File: config.mk
export PLATFORM = asap7
export DESIGN_NAME = matrix_loader
export DESIGN_NICKNAME = d
export VERILOG_FILES = /design/src/rtl/matrix_loader.sv
export SDC_FILE = /design/constraint.sdc
export NUM_CORES = 1
export LEC_CHECK = 0
export ABC_AREA = 1
export BUFFER_PORTS_ARGS = -buffer_cell BUFx4_ASAP7_75t_R
export CORE_UTILIZATION = 62
export CORNER = TC
export CTS_CLUSTER_DIAMETER = 5
export DETAILED_ROUTE_END_ITERATION = 12
export PLACE_DENSITY = 0.9
export REMOVE_ABC_BUFFERS = 1
export SETUP_SLACK_MARGIN = 5.0
export SLEW_MARGIN = 25
export SYNTH_ARGS = -nofsm -noshare
export SYNTH_HDL_FRONTEND = slang
export SYNTH_SLANG_ARGS = --single-unit
File: constraint.sdc
# times in ps, capacitances in fF
create_clock -name clk -period 1800 [get_ports clk]
set_input_delay 90 -clock clk [delete_from_list [all_inputs] [get_ports clk]]
set_output_delay 90 -clock clk [all_outputs]
set_load 2 [all_outputs]
File: src/rtl/matrix_loader.sv
`default_nettype none
// ============================================================================
// Module      : matrix_loader
// Description : Command/byte-stream front end that packs signed elements
//               row-major into the matrix ALU operand buses and sequences
//               the start/done handshake with a wait timeout.
// Revision    : 1.0 - initial release
// ============================================================================
module matrix_loader #(
    parameter int ELEM_W  = 8,
    parameter int MAX_DIM = 5,
    parameter int TIMEOUT = 1024
) (
    input  logic                                clk,
    input  logic                                rst,
    input  logic                                cmd_valid,
    input  logic [2:0]                          cmd_op,
    input  logic [1:0]                          cmd_size,
    input  logic [ELEM_W-1:0]                   cmd_scalar,
    input  logic [ELEM_W-1:0]                   in_data,
    input  logic                                in_valid,
    output logic                                in_ready,
    input  logic                                alu_done,
    output logic [2:0]                          op_code,
    output logic [1:0]                          matrix_size,
    output logic [ELEM_W-1:0]                   scalar,
    output logic [ELEM_W*MAX_DIM*MAX_DIM-1:0]   matrix_a,
    output logic [ELEM_W*MAX_DIM*MAX_DIM-1:0]   matrix_b,
    output logic                                alu_start,
    output logic                                busy,
    output logic                                cmd_err,
    output logic                                timeout
);

    localparam int CELLS  = MAX_DIM * MAX_DIM;
    localparam int BUS_W  = ELEM_W * CELLS;
    localparam int CNT_W  = $clog2(MAX_DIM);
    localparam int IDX_W  = $clog2(CELLS);
    localparam int WAIT_W = (TIMEOUT > 1) ? $clog2(TIMEOUT) : 1;

    localparam logic [2:0] c_st_idle   = 3'd0;
    localparam logic [2:0] c_st_load_a = 3'd1;
    localparam logic [2:0] c_st_load_b = 3'd2;
    localparam logic [2:0] c_st_start  = 3'd3;
    localparam logic [2:0] c_st_wait   = 3'd4;

    localparam logic [2:0] c_op_add     = 3'b000;
    localparam logic [2:0] c_op_sub     = 3'b001;
    localparam logic [2:0] c_op_mmul    = 3'b110;
    localparam logic [2:0] c_op_invalid = 3'b111;

    localparam logic [WAIT_W-1:0] c_wait_last = WAIT_W'(TIMEOUT - 1);

    logic [2:0]        r_state;
    logic [2:0]        w_next;
    logic [2:0]        r_op_code;
    logic [1:0]        r_size;
    logic [ELEM_W-1:0] r_scalar;
    logic [BUS_W-1:0]  r_matrix_a;
    logic [BUS_W-1:0]  r_matrix_b;
    logic [CNT_W-1:0]  r_row;
    logic [CNT_W-1:0]  r_col;
    logic [WAIT_W-1:0] r_wait_cnt;

    logic [CNT_W-1:0]  w_last;
    logic [IDX_W-1:0]  w_idx;
    logic              w_accept;
    logic              w_last_elem;
    logic              w_two_op;
    logic              w_cmd_ok;
    logic              w_wait_last;

    // Bus slot uses the fixed MAX_DIM stride, not the active dimension N.
    assign w_last      = CNT_W'(r_size) + CNT_W'(1);
    assign w_idx       = IDX_W'(r_row) * IDX_W'(MAX_DIM) + IDX_W'(r_col);
    assign w_accept    = in_valid && in_ready;
    assign w_last_elem = w_accept && (r_row == w_last) && (r_col == w_last);
    assign w_two_op    = (r_op_code == c_op_add) || (r_op_code == c_op_sub) ||
                         (r_op_code == c_op_mmul);
    assign w_cmd_ok    = cmd_valid && (cmd_op != c_op_invalid);
    assign w_wait_last = (r_wait_cnt == c_wait_last);

    assign op_code     = r_op_code;
    assign matrix_size = r_size;
    assign scalar      = r_scalar;
    assign matrix_a    = r_matrix_a;
    assign matrix_b    = r_matrix_b;

    always_ff @(posedge clk or posedge rst) begin
        if (rst) begin
            r_state <= c_st_idle;
        end else begin
            r_state <= w_next;
        end
    end

    always_comb begin
        w_next = r_state;
        case (r_state)
            c_st_idle:   if (w_cmd_ok) w_next = c_st_load_a;
            c_st_load_a: if (w_last_elem) w_next = w_two_op ? c_st_load_b : c_st_start;
            c_st_load_b: if (w_last_elem) w_next = c_st_start;
            c_st_start:  w_next = c_st_wait;
            c_st_wait:   if (alu_done || w_wait_last) w_next = c_st_idle;
            default:     w_next = c_st_idle;
        endcase
    end

    always_comb begin
        in_ready  = 1'b0;
        busy      = 1'b0;
        alu_start = 1'b0;
        cmd_err   = 1'b0;
        timeout   = 1'b0;
        case (r_state)
            c_st_idle:   cmd_err = cmd_valid && (cmd_op == c_op_invalid);
            c_st_load_a,
            c_st_load_b: begin
                in_ready = 1'b1;
                busy     = 1'b1;
            end
            c_st_start: begin
                alu_start = 1'b1;
                busy      = 1'b1;
            end
            c_st_wait: begin
                busy    = 1'b1;
                timeout = !alu_done && w_wait_last;
            end
            default: ;
        endcase
    end

    always_ff @(posedge clk or posedge rst) begin
        if (rst) begin
            r_op_code  <= '0;
            r_size     <= '0;
            r_scalar   <= '0;
            r_matrix_a <= '0;
            r_matrix_b <= '0;
            r_row      <= '0;
            r_col      <= '0;
            r_wait_cnt <= '0;
        end else begin
            case (r_state)
                c_st_idle: begin
                    if (w_cmd_ok) begin
                        r_op_code  <= cmd_op;
                        r_size     <= cmd_size;
                        r_scalar   <= cmd_scalar;
                        r_matrix_a <= '0;
                        r_matrix_b <= '0;
                        r_row      <= '0;
                        r_col      <= '0;
                    end
                end
                c_st_load_a,
                c_st_load_b: begin
                    if (w_accept) begin
                        for (int i = 0; i < CELLS; i++) begin
                            if (w_idx == IDX_W'(i)) begin
                                if (r_state == c_st_load_a) begin
                                    r_matrix_a[i*ELEM_W +: ELEM_W] <= in_data;
                                end else begin
                                    r_matrix_b[i*ELEM_W +: ELEM_W] <= in_data;
                                end
                            end
                        end
                        // Wrapping both counters on the last element leaves them at 0 for LOAD_B.
                        if (r_col == w_last) begin
                            r_col <= '0;
                            r_row <= (r_row == w_last) ? '0 : r_row + CNT_W'(1);
                        end else begin
                            r_col <= r_col + CNT_W'(1);
                        end
                    end
                end
                c_st_start: r_wait_cnt <= '0;
                c_st_wait: begin
                    if (!alu_done) r_wait_cnt <= r_wait_cnt + WAIT_W'(1);
                end
                default: ;
            endcase
        end
    end

endmodule
`default_nettype wire

# ---- Word level (Yosys, flattened, before mapping)
# Cells that the tools add are included.
dict set report totals {
  ff_bits 432
  elab_cells 282
  inputBits 26
  output_inout_bits 418
}
dict set report op_classes {
  n_eq_ne 69
  n_mux 78
  add_sub_neg 5
  n_reduce_logical 72
  multipliers 1
}
# cell n
set op_table {}
lappend op_table {{case mux 200 bit (2 select lines)} 2}
lappend op_table {{two-way mux 200 bit} 3}
lappend op_table {{two-way mux 8 bit} 52}
lappend op_table {{AND reduction 5 bit} 50}
lappend op_table {{!= test 2 bit (second input constant)} 34}
lappend op_table {{equality test 5 bit (second input constant)} 9}
lappend op_table {{equality test 5 x 4 -> 1 bit (second input constant)} 8}
lappend op_table {{two-way mux 3 bit} 10}
lappend op_table {{equality test 5 x 3 -> 1 bit (second input constant)} 4}
lappend op_table {{case mux 10 bit (2 select lines)} 1}
lappend op_table {{case mux 3 bit (5 select lines)} 1}
lappend op_table {{case mux 3 bit (2 select lines)} 2}
lappend op_table {{adder 10 x 1 -> 10 bit (second input constant)} 1}
lappend op_table {{equality test 10 bit (second input constant)} 1}
lappend op_table {{equality test 5 x 2 -> 1 bit (second input constant)} 2}
lappend op_table {{two-way mux 10 bit} 1}
lappend op_table {{equality test 3 bit (second input constant)} 3}
lappend op_table {{AND reduction 4 bit} 2}
lappend op_table {{adder 3 x 1 -> 3 bit (second input constant)} 2}
lappend op_table {{equality test 3 x 1 -> 1 bit (second input constant)} 2}
lappend op_table {{equality test 3 x 2 -> 1 bit (second input constant)} 2}
lappend op_table {{equality test 3 bit} 2}
lappend op_table {{logical AND 1 bit} 6}
lappend op_table {{logical NOT 3 bit} 2}
lappend op_table {{14 further kinds} 23}

# ---- Depth between registers and ports, before layout
# Gate-level depths: netlist of the first run.
dict set report depth {
  ltp_word 8
  depth_mapped 14
  depth_no_buf 13
}

# ---- Least setup slack after synthesis of the first run
# No wires, ideal clock.
dict set report synth_timing {
  path_kind {reg-to-reg}
  startpoint {register r_row[0]}
  endpoint {register r_matrix_a[72], in the netlist matrix_a[72]}
  t_arrival_ps 432.4
  stages_incl_launch_ff 13
  setup_slack_ps 1344.9
  period_less_slack_ps 455.1
  path_cell_list {DFFASRHQNx1 > BUFx6f > XOR2x1 > NAND2x1 > AND3x1 > FAx1 > BUFx2 > INVx1 > AND4x1 > AOI21x1 > BUFx2 > OAI21x1 > NAND2x1}
}
dict set report synth_via {
  elab_chain_cells 5
}
# element line_no
set synth_rtl {}
lappend synth_rtl {{start, declared} 61} ;# logic [CNT_W-1:0] r_row;
lappend synth_rtl {{start signal, assigned} 172} ;# r_row <= (r_row == w_last) ? '0 : r_row + CNT_W'(1);
lappend synth_rtl {{multiplier 3 x 3 -> 5 bit} 75} ;# assign w_idx = IDX_W'(r_row) * IDX_W'(MAX_DIM) + IDX_W'(r_col);
lappend synth_rtl {{adder 5 x 3 -> 5 bit} 75}
lappend synth_rtl {{equality test 5 x 4 -> 1 bit} 161} ;# if (w_idx == IDX_W'(i)) begin
lappend synth_rtl {{!= test 2 bit (no line)} -}
lappend synth_rtl {{AND reduction 5 bit (no line)} -}
lappend synth_rtl {{end signal, assigned by index} 163} ;# r_matrix_a[i*ELEM_W +: ELEM_W] <= in_data;
lappend synth_rtl {{end, declared} 59} ;# logic [BUS_W-1:0] r_matrix_a;
# No other way between the ends.
# A chain may end at the register's enable or synchronous reset.

# ---- Final worst setup path of the first run
dict set report layout_timing {
  startpoint {register r_state[0]}
  endpoint {register r_matrix_b[9], in the netlist matrix_b[9]}
}
dict set report layout_via {
  elab_chain_cells 6
  elab_cells_between_ends 13
  cone_classes {6 x eq/ne; 2 x mux; 5 x reduce/logical}
}
# element line_no
set layout_rtl {}
lappend layout_rtl {{start, declared} 54} ;# logic [2:0] r_state;
lappend layout_rtl {{start signal, assigned} 91} ;# r_state <= c_st_idle;
lappend layout_rtl {{start signal, assigned} 93} ;# r_state <= w_next;
lappend layout_rtl {{equality test 3 x 1 -> 1 bit or equality test 3 x 2 -> 1 bit (tied branches)} {115, 145, 162}}
lappend layout_rtl {{OR reduction 2 bit} {115, 145}}
lappend layout_rtl {{two-way mux 1 bit} 115} ;# case (r_state)
lappend layout_rtl {{logical AND 1 bit} 76} ;# assign w_accept = in_valid && in_ready;
lappend layout_rtl {{!= test 2 bit (no line)} -}
lappend layout_rtl {{AND reduction 5 bit (no line)} -}
lappend layout_rtl {{end signal, assigned by index} 165} ;# r_matrix_b[i*ELEM_W +: ELEM_W] <= in_data;
lappend layout_rtl {{end, declared} 60} ;# logic [BUS_W-1:0] r_matrix_b;
# Parallel ways exist; a longest one is shown, timed or not.

==> out/results.ini, run 1 <==
[status]
status = finished, final reports clean

[cts]
cts_made_buffers = 60
clkTransAtPathRegs_ps = 12
cts-root-buf = BUFx8
htree_levels = 2
clockBufferDepth = 3
clk_latency_ps = 103
postCtsSetupRepairBufs = 0
ctsResizeCount = 0
cts_tree = built
cts_sinks = 432
cts_hold_buffers = 0

[setup_path]
cp_max_fo = 44
rrSetupSlack_ps = 1062
r2r_start = r_state[0]
required_ps = 1890
rr_worst_depth = 10
crit_chain = AND3x1, AND2x2, NAND2x2, NAND2x1, AND2x2, INVx8, BUFx3, BUFx3, OAI21x1, NAND2x1
r2r-end = matrix_b[9]
critical_path.startpoint_type = flip-flop
worstPathArrival_ps = 828
path_class = flip-flop to flip-flop
slowest_delay_ps = 105
path_delay_family = simple AND/OR/NAND/NOR gates
cp_slowest_cell = AND2x2
crit_buf_inv = 3
cp-end-kind = flip-flop

[synth]
syn_area_per_cell_sq_um = 0.150
ys_seq_area_frac = 0.427
yosysWarningCount = 1
ys_async_sr_fraction = 1.00
synth_area_leaders = DFFASRHQNx1, NAND3x1, OAI21x1
synth_common_cells = NAND2x1, INVx1, DFFASRHQNx1
synth_ff_type = DFFASRHQNx1
syn_inst = 2556
ys_ff_latch = 432
netlist_area_sq_um = 383
yosysMostFrequentCell = NAND2x1
synth_top_area_cell = DFFASRHQNx1
synth.distinct_cells = 38
yosys.area.top_type_share = 0.427

[power_and_ir_drop]
clkPwrFrac = 0.179
internal_power_mw = 1.11
irDropWorstVdd_mv = 2.45
power_density_nw_per_um2 = 4910
p_leak_nw = 333
pwr-share-comb = 0.623
p_sw_frac = 0.510
power_frac_seq = 0.198
p_switching_mw = 1.16
p_total_mw = 2.27

[routing]
detail-route-antenna-nets = 0
vias = 26593
wl_per_cell_um = 2.58
viasPerCell = 7.43
drc = 0
drt_iter0_drc = 578
routed_wl_mm = 9.24
first_pass_iters = 6

[floorplan]
die_w_um = 26.9
start_util = 0.629
die_h_um = 26.9
core_area_sq_um = 609
die_area_sq_um = 721
pin_count = 444
row_count = 91

[place]
dp_cells = 3424
place_congestion = 0.587
place_worst_setup_slack_ps = 999
io_buffers = 443
place_area_sq_um = 428
dp_hpwl_mm = 6.17

[final_layout]
nNetsFinal = 3377
final_cells = 3577
final_util = 0.759
postLayoutCellArea_sq_um = 462
drive_above_1_share = 0.200
num_antenna_cells = 0
area_delta_synth_final_pct = 20.6

[timing]
relSlewSlack = 0.190
setup_viol = 0
fin_crit_sh = 0.410
tightest_slew_ps = 259
clock.fmax_mhz = 1350
fin_worst_skew_ps = 11.6
period_needed_ps = 738
drv_slew = 0
hold_viol_final = 0
tns_ps = 0
rsz0062_at_grt = no
worst_slack_ps = 1062
holdWs_ps = 9.80

[grt]
gr-total-overflow = 0
grt_util_all_layers = 0.151
grt_pass1_wl_mm = 14.0
grt_start_max_net_pins = 157
grt_pass1_vias = 23952

[worst_hold_path]
hp-class = input pin to async pin

[flow_run]
cap_viol_max_count = 0

## cells in the final DEF (no fill, tap or decap), types with 5 or more instances in the layout
cell,count
NAND3x1,412
BUFx6f,39
NAND2x2,11
NAND2x1,486
AO21x1,25
AOI21x1,28
INVx4,7
BUFx8,15
AND4x1,9
BUFx24,5
BUFx16f,63
INVx1,453
AND2x2,18
NOR2x1,29
INVx3,10
OR3x1,5
OA21x2,6
XOR2x2,8
TIEHIx1,432
INVx5,5
OAI21x1,373
BUFx10,6
BUFx3,20
BUFx4,443
BUFx2,7
DFFASRHQNx1,432
AND3x1,20
## layout make-up
| cell class | count | area [sq um] |
|---|---|---|
| inverters | 458 | 20.3 |
| repair buffers | 519 | 57.9 |
| tie cells | 432 | 18.9 |
| multi-input cells | 1446 | 171 |
| fillers | 2498 | 147 |
| clock inverters | 28 | 3.37 |
| well taps | 182 | 5.31 |
| flip-flops and latches | 432 | 164 |
| clock buffers | 80 | 21.8 |
## how the worst max path moves through the flow
stage / start / to / cells past startpoint
finish: r_state[0] / matrix_b[9] / 10
floorplan: cmd_op[1] / matrix_a[0] / 8
global placement: cmd_op[1] / matrix_b[11] / 11
global route: r_state[0] / matrix_b[184] / 10
detailed placement: cmd_op[1] / matrix_b[177] / 11
CTS: r_state[0] / matrix_b[184] / 10
## registers in the layout (all words and copies together), names as in the netlist
signal,flops
r_row,3
r_state,3
op_code,3
r_col,3
matrix_size,2
matrix_a,200
r_wait_cnt,10
matrix_b,200
scalar,8
## power groups by stage
stage          combinational (mW)  clock (mW)  sequential (mW)
2_1_floorplan               0.995           0            0.451
3_3_place_gp                 1.31           0            0.451
3_5_place_dp                 1.33           0            0.454
4_1_cts                      1.34       0.405            0.450
5_1_grt                      1.46       0.416            0.454
6_report                     1.41       0.405            0.449
## routing by layer
metal	share of wire	GRT usage	vias up	wire, um
M3	0.52	0.317	2412	4770
M1	-	-	9084	-
M7	0	0	-	0
M5	0.029	0.0287	2	271
M2	0.30	0.342	14746	2770
M6	0.00011	0	0	1
M4	0.15	0.0524	349	1430
## kinds of logic after synthesis
group | after synthesis | synth area share
fa+ha+maj | 2 | 0.00107
buf+inv | 677 | 0.127
compound gates | 437 | 0.131
other cells | 1 | 0.000114
simple gates | 995 | 0.308
flops | 432 | 0.427
xor+xnor | 12 | 0.00510
Note: power is estimated with default switching activity, not from simulation.
==> run 2: changes to the inputs <==
--- a/config.mk
+++ b/config.mk
@@ -7,11 +7,11 @@
 export LEC_CHECK = 0
 export ABC_AREA = 1
 export BUFFER_PORTS_ARGS = -buffer_cell BUFx4_ASAP7_75t_R
-export CORE_UTILIZATION = 62
+export CORE_UTILIZATION = 59
 export CORNER = TC
 export CTS_CLUSTER_DIAMETER = 5
 export DETAILED_ROUTE_END_ITERATION = 12
-export PLACE_DENSITY = 0.9
+export PLACE_DENSITY = 0.86
 export REMOVE_ABC_BUFFERS = 1
 export SETUP_SLACK_MARGIN = 5.0
 export SLEW_MARGIN = 25
==> constraint.sdc (replaced) <==
# times in ps, capacitances in fF
create_clock -name clk -period 690 [get_ports clk]
set_input_delay 34.5 -clock clk [delete_from_list [all_inputs] [get_ports clk]]
set_output_delay 34.5 -clock clk [all_outputs]
set_load 2 [all_outputs]
==> out/results.ini, run 2 (same netlist as run 1, synthesis figures left out) <==
[cts]
cts-root-buf = BUFx8
ctsResizeCount = 0
cts_made_buffers = 56
cts_tree = built
clockBufferDepth = 3
cts_sinks = 432
clk_latency_ps = 102
clkTransAtPathRegs_ps = 13
htree_levels = 2

[setup_path]
cp-end-kind = flip-flop
crit_chain = INVx1, NAND2x1, FAx1, AND3x1, FAx1, XNOR2x2, INVx3, NOR2x2, NAND2x2, OAI21x1, NAND2x2, NAND2x1, NAND2x1
path_class = flip-flop to flip-flop
critical_path.startpoint_type = flip-flop
rr_worst_depth = 13
required_ps = 766
crit_cells = 13
path_delay_family = simple AND/OR/NAND/NOR gates
cp_max_fo = 19
crit_buf_inv = 2
slowest_delay_ps = 113
crit_top_cell = NAND2x1
rrSetupSlack_ps = 96
cp_slowest_cell = DFFASRHQNx1
worstPathArrival_ps = 671

[place]
dp_hpwl_mm = 6.25
dp_cells = 3507
io_buffers = 443
place_congestion = 0.591

[power_and_ir_drop]
p_leak_nw = 325
p_sw_frac = 0.522
power_density_nw_per_um2 = 12500
power_frac_seq = 0.203
irDropWorstVdd_mv = 7.23
p_total_mw = 5.76
clkPwrFrac = 0.176
p_switching_mw = 3.01
pwr-share-comb = 0.621
internal_power_mw = 2.75

[final_layout]
mostFrequentLayoutCell = NAND2x1
nNetsFinal = 3397
area_delta_synth_final_pct = 20.5
mostFrequentLayoutCells = NAND2x1, INVx1, BUFx4
final_cells = 3650
drive_above_1_share = 0.205
num_antenna_cells = 0

[routing]
viasPerCell = 7.20
routed_wl_mm = 9.27
vias = 26269
drt_iter0_drc = 561
detail-route-antenna-nets = 0
drc = 0
first_pass_iters = 4
wl_per_cell_um = 2.54

[floorplan]
start_util = 0.594
die_h_um = 27.5
row_count = 94
core_area_sq_um = 646
die_w_um = 27.5
pin_count = 444
die_area_sq_um = 755

[grt]
grt_util_all_layers = 0.146
grt_pass1_vias = 24400
grt_pass1_wl_mm = 14.1
gr-total-overflow = 0
grt_start_max_net_pins = 122

[timing]
period_needed_ps = 594
fin_crit_sh = 0.862
setup_viol = 0
rsz0062_at_grt = no
fin_worst_skew_ps = 11.1
drv_slew = 0
tightest_slew_ps = 262
hold_viol_final = 0
relSlewSlack = 0.181
clock.fmax_mhz = 1680

[flow_run]
cap_viol_max_count = 0

[status]
status = finished, final reports clean

[worst_hold_path]
hp-class = input pin to async pin

run 2: power groups by stage:
stage,Sequential (mW),Combinational (mW),Clock [mW]
2_1_floorplan,1.14,2.38,0
3_3_place_gp,1.18,3.48,0
3_5_place_dp,1.18,3.53,0
4_1_cts,1.17,3.55,1.01
5_1_grt,1.18,3.71,1.04
6_report,1.17,3.57,1.01
run 2: path summary, 6_finish.rpt:
check	end	from
worst max-delay path	matrix_a[110]	r_row[0]
worst min-delay path	matrix_b[120]	rst
worst max register to register	matrix_a[110]	r_row[0]
worst min register to register	r_wait_cnt[8]	r_wait_cnt[8]
max in group asynchronous	matrix_a[160]	rst
min in group clk	scalar[5]	cmd_scalar[5]
run 2: repair_timing:
item / 4_1_cts / 5_1_grt
hold buffers: 35 / 0
setup buffers: 0 / 0
endpoints found under the setup margin: 0 / 0
hold endpoints to repair: 87 / 0
run 2: through the flow:
step	cell area, sq um	hold slack (ps)	utilization	worst slack [ps]	setup TNS (ps)
CTS	461	0.227	0.713	104	0
global placement	433	57.7	0.670	135	0
global route	462	0.0715	0.715	74.1	0
finish	462	2.21	0.715	95.5	0
floorplan	374	53.5	-	-731	-495952
detailed placement	433	59.2	0.670	109	0
run 2: final cells by class:
type	instances	area, sq um
clock buffers	68	19.2
fillers	2925	184
clock inverters	35	5.99
well taps	236	6.88
inverters	458	20.3
tie cells	432	18.9
flip-flops and latches	432	164
repair buffers	543	55.7
multi-input cells	1446	171
run 2: tightest hold or removal path, cell delays in order:
cell and delay, ps:
BUFx2 15, BUFx4 24, BUFx2 21, INVx4 53
run 2: per-layer routing:
layer  vias up  global-route usage  wire length [um]
M7           -                   0                 1
M6           2                   0                 0
M5           2              0.0294               323
M4         368              0.0450              1390
M3        2221               0.311              4790
M2       14553               0.328              2770
M1        9123                   -                 -
==> run 3: changes to the inputs <==
==> constraint.sdc (replaced) <==
# times in ps, capacitances in fF
create_clock -name clk -period 690 [get_ports clk]
set_input_delay 69 -clock clk [delete_from_list [all_inputs] [get_ports clk]]
set_output_delay 69 -clock clk [all_outputs]
set_load 2 [all_outputs]
==> out/results.ini, run 3 (same netlist as run 1, synthesis figures left out) <==
[floorplan]
row_count = 94
die_h_um = 27.5
die_area_sq_um = 755
core_area_sq_um = 646
pin_count = 444
die_w_um = 27.5
start_util = 0.594

[power_and_ir_drop]
power_frac_seq = 0.200
p_sw_frac = 0.518
pwr-share-comb = 0.617
p_switching_mw = 3.03
clkPwrFrac = 0.184
p_leak_nw = 328
p_total_mw = 5.84
irDropWorstVdd_mv = 5.25
internal_power_mw = 2.82
power_density_nw_per_um2 = 12600

[flow_run]
cap_viol_max_count = 0

[setup_path]
crit_top_cell = NAND2x1
worstPathArrival_ps = 640
critical_path.startpoint_type = flip-flop
slowest_delay_ps = 81
cp-end-kind = flip-flop
required_ps = 769
cp-startpoint = r_state[0]
path_class = flip-flop to flip-flop
cp_slowest_cell = NAND2x2
cp_max_fo = 40
crit_chain = AND3x1, AND2x2, NAND2x2, NAND2x1, AND2x2, BUFx6f, NAND2x2, NAND2x1, NAND2x1
r2r_start = r_state[0]

[cts]
cts-root-buf = BUFx8
cts_sinks = 432
clockBufferDepth = 3
cts_tree = built
cts_made_buffers = 60
htree_levels = 2
postCtsSetupRepairBufs = 0
clk_latency_ps = 106
clkTransAtPathRegs_ps = 13

[timing]
period_needed_ps = 561
rsz0062_at_grt = no
clock.fmax_mhz = 1780
relSlewSlack = 0.185
tightest_slew_ps = 261
hold_viol_final = 0
drv_slew = 0
fin_crit_sh = 0.813
setup_viol = 0
fin_worst_skew_ps = 12.3

[place]
place_congestion = 0.581
dp_cells = 3513
dp_hpwl_mm = 6.30
place_area_sq_um = 434
io_buffers = 443

[final_layout]
nNetsFinal = 3380
num_antenna_cells = 0
final_cells = 3639
area_delta_synth_final_pct = 20.7
fill_cells = 2862
mostFrequentLayoutCells = NAND2x1, INVx1, BUFx4
multi_input_area_sq_um = 171
drive_above_1_share = 0.202
mostFrequentLayoutCell = NAND2x1
regArea_sq_um = 164
postLayoutCellArea_sq_um = 463
final_util = 0.717

[grt]
grt_start_max_net_pins = 112
grt_util_all_layers = 0.145
grt_pass1_vias = 24426
gr-total-overflow = 0
grt_pass1_wl_mm = 14.1

[routing]
detail-route-antenna-nets = 0
viasPerCell = 7.30
drt_iter0_drc = 667
first_pass_iters = 6
wl_per_cell_um = 2.53
drc = 0
vias = 26560
routed_wl_mm = 9.22

[status]
status = finished, final reports clean

[worst_hold_path]
hp-class = input pin to async pin

## run 3: power by group through the flow
stage               sequential (mW)  clock (mW)  combinational [mW]
CTS                            1.17        1.07                3.57
finish                         1.17        1.07                3.60
global placement               1.17           0                3.51
floorplan                      1.14           0                2.38
global route                   1.18        1.10                3.73
detailed placement             1.18           0                3.55
## run 3: critical path: cells and delay by family (launching register included)
family | cells | cell delay, ps
AND/OR/NAND/NOR | 8 | 338
flip-flops | 1 | 72
buffers and inverters | 1 | 48
## run 3: final timing paths
kind,to,slack [ps],cells after the start
max,matrix_a[121],129,9
min,matrix_a[185],7,3
max reg2reg,matrix_a[121],129,9
min reg2reg,r_wait_cnt[8],58,1
max in group asynchronous,r_row[1],487,4
min in group clk,matrix_size[0],7,3
## run 3: stage by stage
step           setup WS (ps)  setup TNS [ps]  hold WS [ps]
2_1_floorplan           -731         -510856          56.2
3_3_place_gp             149               0          58.0
3_5_place_dp             138               0          58.8
4_1_cts                  135               0         0.272
5_1_grt                  113               0         0.936
6_report                 129               0          6.60
## run 3: repair_timing
item,CTS,global route
setup endpoints to repair,0,0
resized for setup,0,0
hold endpoints to repair,12,0
hold buffers,8,0
## run 3: final cells by class
type                            count  area share
Multi-Input combinational cell   1446       0.369
Sequential cell                   432       0.354
Timing Repair Buffer              522       0.118
Clock buffer                       72      0.0442
Inverter                          458      0.0440
Tie cell                          432      0.0408
Tap cell                          236      0.0149
Clock inverter                     41      0.0146
## run 3: metal layers
layer	GRT usage	vias up	wire, um	share of wire
M7	0	-	0	0
M6	0	0	13	0.0014
M5	0.0264	12	276	0.030
M4	0.0459	349	1380	0.15
M3	0.305	2322	4740	0.51
M2	0.333	14782	2810	0.31
M1	-	9095	-	-
